**config.mk**
```make
export PLATFORM = asap7
export DESIGN_NAME = mcycle_param
export DESIGN_NICKNAME = d
export VERILOG_FILES = /design/src/rtl/mcycle_param.sv
export SDC_FILE = /design/constraint.sdc
export NUM_CORES = 1
export LEC_CHECK = 0
export ABC_AREA = 1
export BUFFER_PORTS_ARGS = -buffer_cell BUFx3_ASAP7_75t_R
export CORE_ASPECT_RATIO = 1.1
export CORE_MARGIN = 2
export CORE_UTILIZATION = 60
export CORNER = TC
export DETAILED_ROUTE_END_ITERATION = 16
export GPL_ROUTABILITY_DRIVEN = 1
export GPL_TIMING_DRIVEN = 1
export PLACE_DENSITY = 0.82
export SYNTH_ARGS = -nofsm -noshare
export SYNTH_HDL_FRONTEND = slang
export SYNTH_SLANG_ARGS = --single-unit
```
**constraint.sdc**
```tcl
# times in ps, capacitances in fF
create_clock -name CLK -period 783 [get_ports CLK]
set_input_delay 39.15 -clock CLK [delete_from_list [all_inputs] [get_ports CLK]]
set_output_delay 39.15 -clock CLK [all_outputs]
set_load 10 [all_outputs]
```
**src/rtl/mcycle_param.sv**
```systemverilog
// mcycle_param: multi-cycle signed/unsigned shift-add multiplier and restoring divider.
// Optional build macro MCYCLE_EARLY_TERM_EN: multiplies stop once no multiplier bits remain.
module mcycle_param #(
   parameter int WIDTH = 32
) (
   input  logic             CLK,
   input  logic             RESET,
   input  logic             Start,
   input  logic [1:0]       MCycleOp,
   input  logic [WIDTH-1:0] Operand1,
   input  logic [WIDTH-1:0] Operand2,
   output logic [WIDTH-1:0] Result1,
   output logic [WIDTH-1:0] Result2,
   output logic             Busy,
   output logic             Done,
   output logic             DivByZero
);

   localparam int CNT_W = $clog2(WIDTH) + 1;

   typedef enum logic [1:0] {
      IDLE    = 2'd0,
      COMPUTE = 2'd1,
      DONE    = 2'd2
   } state_t;

   state_t state_q, state_d;

   logic               is_div_q;
   logic               res_neg_q;
   logic               rem_neg_q;
   logic               divz_q;
   logic [WIDTH-1:0]   op1_q;
   logic [CNT_W-1:0]   cnt_q;

   logic [2*WIDTH-1:0] prod_q, prod_d;
   logic [2*WIDTH-1:0] mcand_q;
   logic [WIDTH-1:0]   mplier_q;

   logic [WIDTH-1:0]   rem_q, rem_d;
   logic [WIDTH-1:0]   quo_q, quo_d;
   logic [WIDTH-1:0]   dvsr_q;

   logic [WIDTH-1:0]   res1_q, res2_q;
   logic               dbz_q;

   logic               start_go;
   logic               last_step;
   logic               in_signed;
   logic               in_neg1, in_neg2;
   logic [WIDTH-1:0]   in_mag1, in_mag2;

   logic [WIDTH:0]     div_shift;
   logic [WIDTH:0]     div_trial;
   logic               div_fits;

   logic [2*WIDTH-1:0] prod_fin;
   logic [WIDTH-1:0]   quo_fin, rem_fin;

   assign start_go = (state_q == IDLE) && Start;

   // The most-negative value negates to itself, which read unsigned is exactly 2^(WIDTH-1).
   always_comb begin
      in_signed = ~MCycleOp[0];
      in_neg1   = in_signed & Operand1[WIDTH-1];
      in_neg2   = in_signed & Operand2[WIDTH-1];
      in_mag1   = in_neg1 ? -Operand1 : Operand1;
      in_mag2   = in_neg2 ? -Operand2 : Operand2;
   end

   always_comb begin
      prod_d    = prod_q + (mplier_q[0] ? mcand_q : '0);
      div_shift = {rem_q, quo_q[WIDTH-1]};
      div_trial = div_shift - {1'b0, dvsr_q};
      div_fits  = ~div_trial[WIDTH];
      rem_d     = div_fits ? div_trial[WIDTH-1:0] : div_shift[WIDTH-1:0];
      quo_d     = {quo_q[WIDTH-2:0], div_fits};
      prod_fin  = res_neg_q ? -prod_d : prod_d;
      quo_fin   = res_neg_q ? -quo_d : quo_d;
      rem_fin   = rem_neg_q ? -rem_d : rem_d;
   end

   always_comb begin
      last_step = 1'b0;
      if (divz_q) begin
         last_step = 1'b1;
      end else if (is_div_q) begin
         last_step = (cnt_q == CNT_W'(WIDTH - 1));
      end else begin
`ifdef MCYCLE_EARLY_TERM_EN
         last_step = ((mplier_q >> 1) == '0);
`else
         last_step = (cnt_q == CNT_W'(WIDTH - 1));
`endif
      end
   end

   always_ff @(posedge CLK or negedge RESET) begin
      if (!RESET) begin
         state_q <= IDLE;
      end else begin
         state_q <= state_d;
      end
   end

   always_comb begin
      state_d = state_q;
      unique case (state_q)
         IDLE:    if (Start) state_d = COMPUTE;
         COMPUTE: if (last_step) state_d = DONE;
         DONE:    state_d = IDLE;
         default: state_d = IDLE;
      endcase
   end

   always_comb begin
      Busy = 1'b0;
      Done = 1'b0;
      unique case (state_q)
         COMPUTE: Busy = 1'b1;
         DONE:    Done = 1'b1;
         default: ;
      endcase
   end

   always_ff @(posedge CLK or negedge RESET) begin
      if (!RESET) begin
         is_div_q  <= 1'b0;
         res_neg_q <= 1'b0;
         rem_neg_q <= 1'b0;
         divz_q    <= 1'b0;
         op1_q     <= '0;
         cnt_q     <= '0;
         prod_q    <= '0;
         mcand_q   <= '0;
         mplier_q  <= '0;
         rem_q     <= '0;
         quo_q     <= '0;
         dvsr_q    <= '0;
         res1_q    <= '0;
         res2_q    <= '0;
         dbz_q     <= 1'b0;
      end else if (start_go) begin
         is_div_q  <= MCycleOp[1];
         res_neg_q <= in_neg1 ^ in_neg2;
         rem_neg_q <= in_neg1;
         divz_q    <= MCycleOp[1] && (Operand2 == '0);
         op1_q     <= Operand1;
         cnt_q     <= '0;
         prod_q    <= '0;
         mcand_q   <= {{WIDTH{1'b0}}, in_mag1};
         mplier_q  <= in_mag2;
         rem_q     <= '0;
         quo_q     <= in_mag1;
         dvsr_q    <= in_mag2;
         dbz_q     <= 1'b0;
      end else if (state_q == COMPUTE) begin
         cnt_q <= cnt_q + CNT_W'(1);
         if (is_div_q) begin
            rem_q <= rem_d;
            quo_q <= quo_d;
         end else begin
            prod_q   <= prod_d;
            mcand_q  <= mcand_q << 1;
            mplier_q <= mplier_q >> 1;
         end
         if (last_step) begin
            if (divz_q) begin
               res1_q <= '1;
               res2_q <= op1_q;
               dbz_q  <= 1'b1;
            end else if (is_div_q) begin
               res1_q <= quo_fin;
               res2_q <= rem_fin;
            end else begin
               res1_q <= prod_fin[WIDTH-1:0];
               res2_q <= prod_fin[2*WIDTH-1:WIDTH];
            end
         end
      end
   end

   assign Result1   = res1_q;
   assign Result2   = res2_q;
   assign DivByZero = dbz_q;

endmodule
```
Word level (Yosys, flattened, before mapping) --
Index checks and enable logic that the tools add are counted.
Word-level totals: output and inout bits 67, register bits 365, input bits 69
Cells by class: eq/ne operators 6, multiplexer cells 38, add/subtract/negate cells 8, reductions and logical operators 13, bitwise logic cells 6
Operators with widths (number):
- two-way mux 32 bit | 18
- two-way mux 64 bit | 8
- negation 32 bit | 4
- adder 64 bit | 1
- negation 64 bit | 1
- subtractor 33 x 32 -> 33 bit | 1
- zero test 32 bit | 1
- two-way mux 6 bit | 2
- nonzero test 2 bit | 4
- two-way mux 1 bit | 7
- adder 6 x 1 -> 6 bit, second input constant | 1
- equality test 6 x 5 -> 1 bit, second input constant | 1
- AND reduction 2 bit | 3
- AND reduction 3 bit | 2
- two-way mux 2 bit | 2
- != test 2 bit, second input constant | 2
- case mux 2 bit (2 select lines) | 1
- NOT 1 bit | 3
- AND 1 bit | 2
- equality test 2 x 1 -> 1 bit, second input constant | 1
- equality test 2 bit, second input constant | 1
- logical AND 1 bit | 2
- zero test 2 bit | 1
- != test 2 x 1 -> 1 bit, second input constant | 1
- XOR 1 bit | 1

Logic depth before layout (Yosys ltp) --
Gate-level depths: netlist (run 1).
depth in word-level cells 6, mapped depth 26

Worst setup path before layout (run 1) --
OpenSTA, ideal clock, no wires.
path type register to register, start point reg quo_q[31], end point reg res1_q[24] (netlist: Result1[24]), arrival time 586.8 ps, cell stages (with the launch flop) 25, path buffers 3, required time 760.8 ps, slack 174.1 ps, path through DFFASRHQNx1 > BUFx2 > INVx1 > NOR2x1 > FAx1 > INVx1 > NOR2x1 > OAI21x1 > OAI21x1 > NAND2x1 > AOI21x1 > OAI21x1 > BUFx6f > NAND2x2 > BUFx6f > NOR2x2 > NAND2x2 > NOR2x1 > NAND2x1 > OAI21x1 > NAND3x1 > NOR2x1 > AND2x2 > OR3x1 > AOI21x1
On the way: cells in the longest elaborated chain, start to end 6
Ends and longest elaborated chain:
- start, declared | line 41 | logic [WIDTH-1:0] quo_q, quo_d;
- start signal, assigned | line 154 | quo_q <= in_mag1;
- start signal, assigned | line 161 | quo_q <= quo_d;
- subtractor 33 x 32 -> 33 bit | line 74 | div_trial = div_shift - {1'b0, dvsr_q};
- NOT 1 bit | line 75 | div_fits = ~div_trial[WIDTH];
- negation 32 bit | line 79 | quo_fin = res_neg_q ? -quo_d : quo_d;
- two-way mux 32 bit | line 79
- two-way mux 32 bit | line 172 | end else if (is_div_q) begin
- two-way mux 32 bit | line 168 | if (divz_q) begin
- end signal, assigned | line 173 | res1_q <= quo_fin;
- end signal, assigned | line 176 | res1_q <= prod_fin[WIDTH-1:0];
- end, declared | line 44 | logic [WIDTH-1:0] res1_q, res2_q;
Every way passes these cells. A chain may end at the register's enable or synchronous reset.

Worst setup path in the final report (run 1) --
start point reg mplier_q[0], end point reg res2_q[26] (netlist: Result2[26])
On the way: cells in the longest elaborated chain, start to end 6
Ends and longest elaborated chain:
- start, declared | line 38 | logic [WIDTH-1:0] mplier_q;
- start signal, assigned | line 152 | mplier_q <= in_mag2;
- start signal, assigned | line 165 | mplier_q <= mplier_q >> 1;
- two-way mux 64 bit (*) | line 72 | prod_d = prod_q + (mplier_q[0] ? mcand_q : '0);
- adder 64 bit (*) | line 72
- negation 64 bit | line 78 | prod_fin = res_neg_q ? -prod_d : prod_d;
- two-way mux 64 bit (*) | line 78
- two-way mux 32 bit (*) | line 172
- two-way mux 32 bit (*) | line 168
- end signal, assigned | line 170 | res2_q <= op1_q;
- end signal, assigned | line 174 | res2_q <= rem_fin;
- end signal, assigned | line 177 | res2_q <= prod_fin[2*WIDTH-1:WIDTH];
- end, declared | line 44
Every way passes the cells marked *; elsewhere a longest branch is shown, timed or not.

==> results of run 1 <==
## kinds of logic (layout without fill, tap and decap cells)
kind of cell	Yosys count	in the layout	synth area share, %
simple gates	1541	1541	27.8
xor+xnor	248	248	7.38
flops	365	365	25.7
buf+inv	853	1075	8.28
compound gates	1460	1460	30.8
fa+ha+maj	2	2	0.0757
other cells	1	365	0.00811
## power by group
group	leakage, nW	internal [mW]	switching (mW)
clock	13.8	0.223	0.221
sequential	59.1	0.842	0.266
combinational	351	1.70	2.82
total	424	2.76	3.31
## layer usage
metal | wire length [um] | GRT usage (%) | part of all wire, % | vias to the layer above
M5 | 510 | 3.14 | 3.5 | 4
M2 | 4260 | 31.9 | 29 | 23400
M3 | 7610 | 32.3 | 53 | 3523
M1 | - | - | - | 15500
M7 | 0 | 0 | 0 | -
M6 | 7 | 0 | 0.048 | 0
M4 | 2090 | 3.04 | 14 | 300
## critical path: stages (launching register included)
cell and delay [ps]:
DFFASRHQNx1_ASAP7_75t_R 94, BUFx10_ASAP7_75t_R 47, NOR2x1_ASAP7_75t_R 63, XOR2x2_ASAP7_75t_R 56, NAND2x1_ASAP7_75t_R 32, NOR2x1_ASAP7_75t_R 32, NAND2x1_ASAP7_75t_R 33, NOR2x1_ASAP7_75t_R 27
NAND2x1_ASAP7_75t_R 22, INVx1_ASAP7_75t_R 13, NAND2x1_ASAP7_75t_R 25, NAND2x1_ASAP7_75t_R 17, XOR2x2_ASAP7_75t_R 41, NOR2x1_ASAP7_75t_R 17, NAND2x1_ASAP7_75t_R 21, NOR2x1_ASAP7_75t_R 25
NAND3x1_ASAP7_75t_R 22, OAI21x1_ASAP7_75t_R 15, AND2x2_ASAP7_75t_R 32, NOR2x1_ASAP7_75t_R 15, OAI21x1_ASAP7_75t_R 17, NAND2x2_ASAP7_75t_R 13
## per-stage QoR
stage          power (mW)  worst slack [ps]  hold WS, ps
5_1_grt              6.25              16.6       0.0948
2_1_floorplan        4.99               174         18.0
3_5_place_dp         5.54              71.8         52.8
3_3_place_gp         5.50              69.0         54.6
4_1_cts              6.01              68.0       0.0185
6_report             6.07              11.8         3.44
## flip-flops by register name, summed over array words and instances (netlist names), 2 cells and up
register,count
dvsr_q,32
rem_q,32
mplier_q,32
quo_q,32
Result2,32
cnt_q,6
state_q,2
op1_q,32
prod_q,64
Result1,32
mcand_q,64
## cells in the final DEF (no fill, tap or decap), types with 20 or more instances in the layout
cell                       n
TIEHIx1_ASAP7_75t_R      365
NOR2x2_ASAP7_75t_R        69
AND2x2_ASAP7_75t_R       136
AO21x1_ASAP7_75t_R       242
XOR2x2_ASAP7_75t_R       215
XNOR2x2_ASAP7_75t_R       31
NOR3x1_ASAP7_75t_R        25
OR3x1_ASAP7_75t_R         40
OAI22x1_ASAP7_75t_R       29
NOR2x1_ASAP7_75t_R       537
DFFASRHQNx1_ASAP7_75t_R  365
BUFx16f_ASAP7_75t_R       20
AOI21x1_ASAP7_75t_R      357
INVx1_ASAP7_75t_R        670
BUFx3_ASAP7_75t_R        161
BUFx2_ASAP7_75t_R        172
OA21x2_ASAP7_75t_R       118
NAND2x1_ASAP7_75t_R      536
AOI22x1_ASAP7_75t_R       64
AO221x1_ASAP7_75t_R       36
NAND2x2_ASAP7_75t_R       47
AND3x1_ASAP7_75t_R        51
OAI21x1_ASAP7_75t_R      453
INVx2_ASAP7_75t_R         22
NAND3x1_ASAP7_75t_R       66
AO32x1_ASAP7_75t_R       127
## layout make-up
class,count,area [um2],area share (%)
well taps,288,8.40,1.43
clock buffers,29,7.98,1.36
flip-flops and latches,365,138,23.6
multi-input cells,3251,356,60.7
inverters,695,30.8,5.25
repair buffers,340,27.9,4.75
clock inverters,11,1.72,0.293
tie cells,365,16.0,2.72
## cells in the mapped netlist (all sizes together)
cell type	count	area, um2
AND2	136	11.9
AND3	52	4.67
AND4	8	0.816
AND5	7	0.816
AO21	243	21.3
AO22	5	0.656
AO221	36	5.25
AO31	1	0.233
AO32	127	14.8
AOI21	357	41.6
AOI211	1	0.175
AOI22	64	9.33
AOI221	1	0.204
BUF	158	14.0
DFFASRHQN	365	138
FA	2	0.408
INV	695	30.7
NAND2	583	53.7
NAND3	68	11.2
NOR2	606	57.0
NOR3	29	5.18
OA21	118	12.0
OA211	6	0.700
OA22	19	2.77
OAI21	453	52.8
OAI22	29	4.23
OR2	6	0.525
OR3	40	3.50
OR4	6	0.612
TIEHI	1	0.0437
XNOR2	31	4.97
XOR2	217	34.8
## how the worst max path moves through the flow
| stage | endpoint | slack [ps] | startpoint | cells past startpoint |
|---|---|---|---|---|
| 2_1_floorplan | Result1[24] | 174 | quo_q[31] | 24 |
| 3_3_place_gp | Result2[21] | 69 | mplier_q[0] | 21 |
| 3_5_place_dp | Result2[21] | 72 | mplier_q[0] | 21 |
| 4_1_cts | Result2[26] | 68 | mplier_q[0] | 21 |
| 5_1_grt | Result2[21] | 17 | mplier_q[0] | 21 |
| 6_report | Result2[26] | 12 | mplier_q[0] | 21 |
==> load_flow_metrics.sql, run 1 <==
INSERT INTO impl_metrics (metric_group, metric, value, unit) VALUES
('power_and_ir_drop', 'power.ir.vdd_worst', '4.61', 'mV'),
('job', 'drv_cap', '0', ''),
('setup_path', 'ws_path_type', 'flip-flop to flip-flop', ''),
('floorplan', 'fp-row-count', '115', ''),
('layout', 'fillCellCount', '4601', ''),
('route', 'drt-pass1-iter-count', '4', ''),
('clock_network', 'num_cts_buffers', '22', ''),
('floorplan', 'design.core.area', '885', 'um2'),
('floorplan', 'chipWidth', '32.6', 'um'),
('clock_network', 'htreeDepth', '1', ''),
('placed_design', 'dpl.cell_count', '5132', ''),
('global_route', 'pin_count_of_the_biggest_net_entering_global_routing', '138', ''),
('power_and_ir_drop', 'p_leak', '424', 'nW'),
('clock_network', 'clock_path_buffers', '3', ''),
('floorplan', 'floorplan.die.height', '35.4', 'um'),
('global_route', 'first_global_vias', '37700', ''),
('setup_path', 'worstSetupEndpointType', 'flip-flop', ''),
('clock_network', 'clk_latency', '102', 'ps'),
('layout', 'finalCoreUtilization', '66.4', '%'),
('synth', 'synth_seq_cells', '365', ''),
('setup_path', 'reg2reg_depth', '21', ''),
('min_path', 'worst_hold_path.num_cells', '5', ''),
('setup_path', 'timing.critical_path.arrival', '846', 'ps'),
('setup_path', 'regToRegSetupSlack', '12', 'ps'),
('placed_design', 'half_perimeter_wire_length_of_the_detailed_placement_result', '11500', 'um'),
('placed_design', 'numPortBuffers', '135', ''),
('setup_path', 'cp.required', '858', 'ps'),
('synth', 'syn_avg_cell_area', '0.121', 'um2'),
('clock_network', 'hold_buffers', '169', ''),
('timing', 'timing_hold_violations_final', '0', ''),
('timing', 'rel_slew_slack', '-16.7', '%'),
('timing', 'post-route-period-util', '98.5', '%'),
('status', 'failed_checks', 'slew limit', ''),
('timing', 'rsz0062_at_grt', 'false', ''),
('layout', 'finalNetCount', '5111', ''),
('timing', 'setup_violations', '0', ''),
('clock_network', 'post-cts-setup-buffers', '0', ''),
('timing', 'fin_worst_skew', '14.5', 'ps'),
('timing', 'tightest_slew', '373', 'ps'),
('route', 'drc_errors', '0', ''),
('min_path', 'holdCritPathClass', 'primary input to flip-flop', ''),
('min_path', 'min_to', 'divz_q', ''),
('timing', 'totalNegativeSetupSlack', '0', 'ps'),
('route', 'drt-initial-drc-count', '922', ''),
('layout', 'finalInstanceArea', '587', 'um2'),
('synth', 'netlist_area', '539', 'um2'),
('route', 'vias_per_cell', '8.00', ''),
('timing', 'final_period_minus_worst_setup_slack', '771', 'ps'),
('synth', 'sequential_fraction_of_the_synthesis_area', '25.7', '%'),
('route', 'routed_wire_length_per_instance', '2.71', 'um'),
('floorplan', 'io_pins', '136', ''),
('placed_design', 'dpl-instance-area', '565', 'um2'),
('clock_network', 'clk_transition_reported_paths', '25', 'ps'),
('power_and_ir_drop', 'power.density', '10300', 'nW/um2'),
('min_path', 'startpoint_of_the_lowest_slack_hold_path', 'Operand2[31]', ''),
('global_route', 'grt_usage', '14.6', '%'),
('route', 'via_count', '42700', ''),
('synth', 'yosys.cell_types.count', '45', ''),
('status', 'outcome', 'complete, but fails checks', ''),
('global_route', 'global_route_wire_length_before_repair', '21500', 'um'),
('route', 'drt_wl_total', '14500', 'um'),
('timing', 'report.final.slew_viol_count', '67', ''),
('timing', 'timing.fmax', '1.30', 'GHz'),
('layout', 'antenna_cells', '0', ''),
('floorplan', 'fp.dieArea', '1160', 'um2'),
('setup_path', 'critical_path.max_fanout', '43', ''),
('clock_network', 'tritoncts', 'done', ''),
('setup_path', 'rr_startpoint', 'mplier_q[0]', ''),
('global_route', 'globalRouteOverflowTotal', '0', ''),
('setup_path', 'timing.critical_path.from_type', 'flip-flop', ''),
('layout', 'drive_above_1_share', '21.0', '%'),
('synth', 'yosys_warnings', '1', ''),
('layout', 'area_growth_syn_to_layout', '8.91', '%'),
('placed_design', 'gp_congestion', '0.624', ''),
('setup_path', 'worstReg2RegEnd', 'Result2[26]', ''),
('route', 'antenna_left', '0', ''),
('synth', 'synth_cells', '4470', ''),
('clock_network', 'tritoncts_num_sinks', '365', ''),
('floorplan', 'starting_density_of_the_core', '60.9', '%'),
('clock_network', 'clock_root_buffer', 'BUFx8_ASAP7_75t_R', ''),
('layout', 'final_cell_count_no_fill', '5344', '');
(Power assumes the default switching activity.)
==> inputs of run 2 (changes only) <==
--- a/config.mk
+++ b/config.mk
@@ -15,6 +15,7 @@
 export GPL_ROUTABILITY_DRIVEN = 1
 export GPL_TIMING_DRIVEN = 1
 export PLACE_DENSITY = 0.82
+export SETUP_SLACK_MARGIN = 30.0
 export SYNTH_ARGS = -nofsm -noshare
 export SYNTH_HDL_FRONTEND = slang
 export SYNTH_SLANG_ARGS = --single-unit
==> run 2 against run 1 <==
  * The flow now finishes without violations
  * Die area is the same
  * Clock skew shrank 1.7 ps
  * Routed wire length grew 0.12%
  * Largest cell class unchanged
  * Largest power group unchanged
  * Highest routed layer is now M5
==> load_flow_metrics.sql, run 2 (synthesis results as in run 1) <==
INSERT INTO impl_metrics (metric_group, metric, value, unit) VALUES
('clock_network', 'tritoncts_num_sinks', '365', ''),
('floorplan', 'design.core.area', '885', 'um2'),
('timing', 'report.final.slew_viol_count', '0', ''),
('placed_design', 'half_perimeter_wire_length_of_the_detailed_placement_result', '11500', 'um'),
('route', 'antenna_left', '0', ''),
('timing', 'timing.fmax', '1.38', 'GHz'),
('status', 'outcome', 'completed', ''),
('route', 'drt_wl_total', '14500', 'um'),
('min_path', 'startpoint_of_the_lowest_slack_hold_path', 'Operand1[9]', ''),
('timing', 'setup_violations', '0', ''),
('timing', 'rel_slew_slack', '3.71', '%'),
('clock_network', 'clk_transition_reported_paths', '18', 'ps'),
('timing', 'timing_hold_violations_final', '0', ''),
('power_and_ir_drop', 'p_leak', '424', 'nW'),
('timing', 'post_route_worst_hold_slack', '4.11', 'ps'),
('layout', 'fillCellCount', '4598', ''),
('route', 'drc_errors', '0', ''),
('route', 'drt-initial-drc-count', '923', ''),
('setup_path', 'timing.critical_path.arrival', '801', 'ps'),
('route', 'routed_wire_length_per_instance', '2.71', 'um'),
('min_path', 'holdCritPathClass', 'primary input to flip-flop', ''),
('layout', 'mostFrequentLayoutCell', 'INVx1_ASAP7_75t_R', ''),
('route', 'detailroute.wirelength.m4', '2110', 'um'),
('floorplan', 'fp-row-count', '115', ''),
('min_path', 'min_to', 'quo_q[9]', ''),
('layout', 'largestRegisters', 'mcand_q x64, prod_q x64', ''),
('floorplan', 'starting_density_of_the_core', '60.9', '%'),
('timing', 'tightest_slew', '308', 'ps'),
('setup_path', 'rr_startpoint', 'mplier_q[0]', ''),
('setup_path', 'critical_path_cell_sequence', 'BUFx10 -> NOR2x1 -> XOR2x2 -> NAND2x1 -> NOR2x1 -> NAND2x1 -> NOR2x1 -> NAND2x1 -> INVx1 -> NAND2x1 -> NAND2x1 -> XOR2x2 -> NOR2x1 -> NAND2x1 -> NOR2x1 -> NAND3x1 -> OAI21x1 -> AND2x2 -> NOR2x1 -> OAI21x1 -> NAND2x2', ''),
('power_and_ir_drop', 'power.ir.vdd_worst', '4.62', 'mV'),
('global_route', 'globalRouteOverflowTotal', '0', ''),
('timing', 'final_period_minus_worst_setup_slack', '726', 'ps'),
('route', 'wl_m2', '4270', 'um'),
('clock_network', 'tritoncts', 'done', ''),
('setup_path', 'max_stage_delay', '68', 'ps'),
('floorplan', 'floorplan.die.height', '35.4', 'um'),
('setup_path', 'timing.critical_path.from_type', 'flip-flop', ''),
('layout', 'area_growth_syn_to_layout', '8.93', '%'),
('route', 'vias_per_cell', '8.04', ''),
('clock_network', 'clock_root_buffer', 'BUFx8_ASAP7_75t_R', ''),
('min_path', 'worst_hold_path.num_cells', '4', ''),
('setup_path', 'cp.required', '858', 'ps'),
('timing', 'totalNegativeSetupSlack', '0', 'ps'),
('setup_path', 'critical_path.max_fanout', '43', ''),
('job', 'drv_cap', '0', ''),
('floorplan', 'io_pins', '136', ''),
('clock_network', 'clk_latency', '101', 'ps'),
('layout', 'layout.cells.most_common_list', 'INVx1_ASAP7_75t_R, NOR2x1_ASAP7_75t_R, NAND2x1_ASAP7_75t_R', ''),
('timing', 'fin_worst_skew', '12.8', 'ps'),
('floorplan', 'fp.dieArea', '1160', 'um2'),
('timing', 'post-route-period-util', '92.8', '%'),
('setup_path', 'regToRegSetupSlack', '57', 'ps'),
('setup_path', 'ws_path_type', 'flip-flop to flip-flop', ''),
('floorplan', 'chipWidth', '32.6', 'um'),
('setup_path', 'worst_path_slowest_cell', 'DFFASRHQNx1_ASAP7_75t_R', ''),
('clock_network', 'htreeDepth', '1', ''),
('global_route', 'global_route_wire_length_before_repair', '21500', 'um'),
('global_route', 'pin_count_of_the_biggest_net_entering_global_routing', '138', ''),
('setup_path', 'worstSetupEndpointType', 'flip-flop', ''),
('setup_path', 'worstReg2RegEnd', 'Result2[26]', ''),
('layout', 'drive_above_1_share', '21.0', '%'),
('placed_design', 'gp_congestion', '0.624', ''),
('route', 'via_count', '43000', ''),
('timing', 'rsz0062_at_grt', 'false', ''),
('clock_network', 'clock_path_buffers', '3', ''),
('route', 'drt-pass1-iter-count', '4', ''),
('route', 'routed_wire_length_on_m3', '7610', 'um'),
('clock_network', 'num_cts_buffers', '22', ''),
('power_and_ir_drop', 'power.density', '10300', 'nW/um2'),
('setup_path', 'cp_top_family', 'simple AND/OR/NAND/NOR gates', ''),
('global_route', 'grt_usage', '14.6', '%'),
('placed_design', 'numPortBuffers', '135', ''),
('layout', 'finalNetCount', '5112', ''),
('setup_path', 'reg2reg_depth', '21', ''),
('layout', 'antenna_cells', '0', ''),
('setup_path', 'path_buf_inv', '2', ''),
('global_route', 'first_global_vias', '37700', '');
==> run 2: final cells by class <==
cell class	instances	area (um2)	share of cell area, %
clock buffer	29	7.98	1.36
clock inverter	11	1.72	0.293
inverter	695	30.8	5.25
multi-input combinational	3251	356	60.6
sequential	365	138	23.5
tap	288	8.40	1.43
tie	365	16.0	2.72
timing repair buffer	341	28.0	4.77
==> run 2: repair_timing <==
action                                 in CTS  in global routing
hold buffers                              169                  3
setup buffers                               0                  1
setup endpoints to repair                   0                  5
endpoints found under the hold margin     265                  4
==> run 2: worst max path at each step <==
| stage | endpoint | depth (start not counted) | slack, ps | startpoint |
|---|---|---|---|---|
| CTS | Result2[26] | 21 | 68 | mplier_q[0] |
| detailed placement | Result2[21] | 21 | 72 | mplier_q[0] |
| floorplan | Result1[24] | 24 | 174 | quo_q[31] |
| global placement | Result2[21] | 21 | 69 | mplier_q[0] |
| global route | Result2[22] | 23 | 53 | quo_q[31] |
| finish | Result2[26] | 21 | 57 | mplier_q[0] |
==> run 2: per-layer routing <==
| metal | global-route usage [%] | up-vias | part of all wire (%) |
|---|---|---|---|
| M7 | 0 | - | 0 |
| M6 | 0 | 0 | 0 |
| M5 | 3.14 | 0 | 3.5 |
| M4 | 3.04 | 303 | 15 |
| M3 | 32.3 | 3607 | 52 |
| M2 | 31.9 | 23600 | 29 |
| M1 | - | 15500 | - |
==> run 2: metrics by stage <==
step                instance area, um2  util (%)  setup WS, ps  instances  total power, mW
finish                             588      66.4          56.7       5345             6.07
global route                       588      66.4          52.6       5345             6.25
CTS                                587      66.3          68.0       5341             6.01
detailed placement                 565      63.8          71.8       5132             5.54
global placement                   565      63.8          69.0       5132             5.50
floorplan                          555         -           174       4834             4.99
==> run 2: power breakdown <==
group	switching, mW	leakage [nW]	internal [mW]
Clock	0.221	13.8	0.222
Sequential	0.264	59.1	0.842
Combinational	2.83	351	1.70
==> run 2: tightest hold or removal path, stage by stage <==
cell,delay [ps]
BUFx2_ASAP7_75t_R,13
BUFx3_ASAP7_75t_R,19
AO21x1_ASAP7_75t_R,31
AOI22x1_ASAP7_75t_R,12
==> inputs of run 3 (changes only) <==
--- a/config.mk
+++ b/config.mk
@@ -9,12 +9,12 @@
 export BUFFER_PORTS_ARGS = -buffer_cell BUFx3_ASAP7_75t_R
 export CORE_ASPECT_RATIO = 1.1
 export CORE_MARGIN = 2
-export CORE_UTILIZATION = 60
+export CORE_UTILIZATION = 41
 export CORNER = TC
 export DETAILED_ROUTE_END_ITERATION = 16
 export GPL_ROUTABILITY_DRIVEN = 1
 export GPL_TIMING_DRIVEN = 1
-export PLACE_DENSITY = 0.82
+export PLACE_DENSITY = 0.61
 export SETUP_SLACK_MARGIN = 30.0
 export SYNTH_ARGS = -nofsm -noshare
 export SYNTH_HDL_FRONTEND = slang
==> run 3 against run 2 <==
  * The flow now finishes with violations (slew limit)
  * Sequential power about the same
  * Routed wire length rose by 9.8%
  * Utilization fell by 21 points
  * Critical path depth is the same
  * Clock power about the same
  * First-iteration DRC count decreased by 8.7%
  * Via count is 0.60% lower
  * Register-to-register slack worse by 7 ps
  * Final cell count increased by 1.8%
  * Global-route usage decreased by 3.1 points
  * Flip-flop and latch count is the same
  * Clock skew rose by 1.7 ps
  * Critical path type unchanged
==> load_flow_metrics.sql, run 3 (synthesis results as in run 1) <==
INSERT INTO impl_metrics (metric_group, metric, value, unit) VALUES
('route', 'routed_wire_length_on_m3', '7900', 'um'),
('min_path', 'startpoint_of_the_lowest_slack_hold_path', 'Operand1[13]', ''),
('timing', 'final_critical_path_setup_slack', '49.3', 'ps'),
('floorplan', 'chipWidth', '38.6', 'um'),
('power_and_ir_drop', 'power.ir.vdd_worst', '3.79', 'mV'),
('min_path', 'min_to', 'quo_q[13]', ''),
('setup_path', 'critical_path_cell_sequence', 'BUFx10 -> BUFx6f -> NOR2x2 -> XOR2x2 -> NOR2x2 -> AOI21x1 -> INVx2 -> AOI21x1 -> AOI21x1 -> OAI21x1 -> NAND3x1 -> NAND2x1 -> NOR2x1 -> NAND2x1 -> NOR2x1 -> NAND2x1 -> OAI21x1 -> NAND2x1 -> XOR2x1 -> AOI21x1 -> OAI21x1', ''),
('placed_design', 'gp_congestion', '0.646', ''),
('floorplan', 'design.core.area', '1300', 'um2'),
('setup_path', 'reg2reg_depth', '21', ''),
('route', 'drt_wl_total', '15900', 'um'),
('layout', 'area_growth_syn_to_layout', '9.76', '%'),
('layout', 'mostFrequentLayoutCell', 'INVx1_ASAP7_75t_R', ''),
('layout', 'regArea', '138', 'um2'),
('setup_path', 'max_stage_delay', '59', 'ps'),
('route', 'routed_wire_length_per_instance', '2.93', 'um'),
('job', 'drv_cap', '0', ''),
('timing', 'rel_slew_slack', '-9.45', '%'),
('timing', 'report.final.slew_viol_count', '62', ''),
('global_route', 'global_route_wire_length_before_repair', '23000', 'um'),
('clock_network', 'clk_latency', '103', 'ps'),
('setup_path', 'worstSetupEndpointType', 'flip-flop', ''),
('clock_network', 'htreeDepth', '1', ''),
('setup_path', 'ws_path_type', 'flip-flop to flip-flop', ''),
('floorplan', 'io_pins', '136', ''),
('clock_network', 'clock_root_buffer', 'BUFx8_ASAP7_75t_R', ''),
('timing', 'final_period_minus_worst_setup_slack', '734', 'ps'),
('layout', 'fillCellCount', '6898', ''),
('clock_network', 'clk_transition_reported_paths', '20', 'ps'),
('global_route', 'pin_count_of_the_biggest_net_entering_global_routing', '120', ''),
('power_and_ir_drop', 'p_leak', '427', 'nW'),
('timing', 'timing_hold_violations_final', '0', ''),
('clock_network', 'tritoncts', 'done', ''),
('route', 'antenna_left', '0', ''),
('setup_path', 'critical_path.max_fanout', '24', ''),
('clock_network', 'num_cts_buffers', '23', ''),
('status', 'failed_checks', 'slew limit', ''),
('layout', 'footprint_of_the_multi_input_gates', '356', 'um2'),
('route', 'drt-pass1-iter-count', '4', ''),
('layout', 'drive_above_1_share', '21.5', '%'),
('global_route', 'first_global_vias', '37200', ''),
('route', 'wl_m2', '5900', 'um'),
('route', 'drt-initial-drc-count', '843', ''),
('placed_design', 'half_perimeter_wire_length_of_the_detailed_placement_result', '12800', 'um'),
('min_path', 'worst_hold_path.num_cells', '5', ''),
('layout', 'largestRegisters', 'mcand_q x64, prod_q x64', ''),
('layout', 'finalNetCount', '5143', ''),
('global_route', 'grt_usage', '11.4', '%'),
('floorplan', 'starting_density_of_the_core', '41.4', '%'),
('clock_network', 'tritoncts_num_sinks', '365', ''),
('route', 'drc_errors', '0', ''),
('placed_design', 'numPortBuffers', '135', ''),
('power_and_ir_drop', 'power.density', '10300', 'nW/um2'),
('clock_network', 'clock_path_buffers', '3', ''),
('placed_design', 'dp_worst_setup_slack', '82.1', 'ps'),
('layout', 'antenna_cells', '0', ''),
('timing', 'timing.fmax', '1.36', 'GHz'),
('setup_path', 'cp.required', '861', 'ps'),
('layout', 'layout.cells.most_common_list', 'INVx1_ASAP7_75t_R, NOR2x1_ASAP7_75t_R, NAND2x1_ASAP7_75t_R', ''),
('route', 'via_count', '42700', ''),
('setup_path', 'timing.critical_path.from_type', 'flip-flop', ''),
('setup_path', 'worstReg2RegEnd', 'Result2[21]', ''),
('route', 'vias_per_cell', '7.86', ''),
('setup_path', 'regToRegSetupSlack', '49', 'ps'),
('floorplan', 'fp-row-count', '140', ''),
('floorplan', 'floorplan.die.height', '42.0', 'um'),
('layout', 'finalCoreUtilization', '45.4', '%'),
('global_route', 'globalRouteOverflowTotal', '0', ''),
('timing', 'totalNegativeSetupSlack', '0', 'ps'),
('timing', 'rsz0062_at_grt', 'false', ''),
('timing', 'tightest_slew', '350', 'ps'),
('status', 'outcome', 'complete, but fails checks', ''),
('timing', 'fin_worst_skew', '14.5', 'ps'),
('floorplan', 'fp.dieArea', '1620', 'um2'),
('timing', 'setup_violations', '0', ''),
('min_path', 'holdCritPathClass', 'primary input to flip-flop', ''),
('route', 'detailroute.wirelength.m4', '1800', 'um'),
('setup_path', 'rr_startpoint', 'mplier_q[0]', ''),
('setup_path', 'worst_path_slowest_cell', 'DFFASRHQNx1_ASAP7_75t_R', ''),
('setup_path', 'timing.critical_path.arrival', '812', 'ps'),
('timing', 'post-route-period-util', '93.7', '%');
-- run 3: changes by cell type in the layout (fill, tap and decap cells not counted) --
| cell | delta |
|---|---|
| BUFx24_ASAP7_75t_R | +1 |
| CKINVDCx10_ASAP7_75t_R | -1 |
| BUFx2_ASAP7_75t_R | +27 |
| BUFx6f_ASAP7_75t_R | +3 |
| CKINVDCx5p33_ASAP7_75t_R | -1 |
| BUFx3_ASAP7_75t_R | -1 |
| INVx3_ASAP7_75t_R | +2 |
| INVx5_ASAP7_75t_R | -3 |
| INVx6_ASAP7_75t_R | +2 |
| BUFx8_ASAP7_75t_R | +1 |
| INVx8_ASAP7_75t_R | +2 |
-- run 3: timing repair --
item,in CTS,in global routing
setup buffers,0,0
endpoints found under the hold margin,243,1
hold buffers,197,1
-- run 3: final cells by class --
cell class / count / share of cell area, %
clock buffer: 30 / 1.35
sequential: 365 / 23.4
tap: 351 / 1.73
multi-input combinational: 3251 / 60.2
timing repair buffer: 371 / 5.22
tie: 365 / 2.70
inverter: 695 / 5.21
clock inverter: 12 / 0.239
-- run 3: power breakdown --
group          total (mW)  switching [mW]  internal [mW]
clock               0.446           0.223          0.223
combinational        4.56            2.85           1.70
sequential           1.10           0.262          0.843
-- run 3: layer usage --
metal	track usage (%)	part of all wire [%]	vias up
M1	-	-	15500
M2	27.1	37	24300
M3	23.9	50	2655
M4	2.93	11	182
M5	1.56	2.0	2
M6	0	0	2
M7	0	0	-
-- run 3: worst max path at each step --
stage	from	to	slack, ps	cells after the start
3_3_place_gp	mplier_q[0]	Result2[21]	88	21
2_1_floorplan	quo_q[31]	Result1[24]	174	24
4_1_cts	mplier_q[0]	Result2[21]	90	21
6_report	mplier_q[0]	Result2[21]	49	21
3_5_place_dp	mplier_q[0]	Result2[21]	82	21
5_1_grt	mplier_q[0]	Result2[21]	50	21
-- run 3: worst max-delay path, delay by kind of cell, from the launching register on --
family	cells	cell delay [ps]
AOI/OAI and AO/OA	7	192
xor gates and xnor gates	2	78
buffers and inverters	3	113
DFF	1	59
and+or+nand+nor	9	219
-- run 3: per-stage QoR --
step | area (um2) | instances | power (mW) | hold slack (ps)
2_1_floorplan | 555 | 4834 | 4.99 | 18.0
3_3_place_gp | 568 | 5199 | 5.57 | 49.7
3_5_place_dp | 568 | 5199 | 5.59 | 50.2
4_1_cts | 592 | 5438 | 6.08 | 0.0828
5_1_grt | 592 | 5440 | 6.33 | 2.24
6_report | 592 | 5440 | 6.11 | 7.59
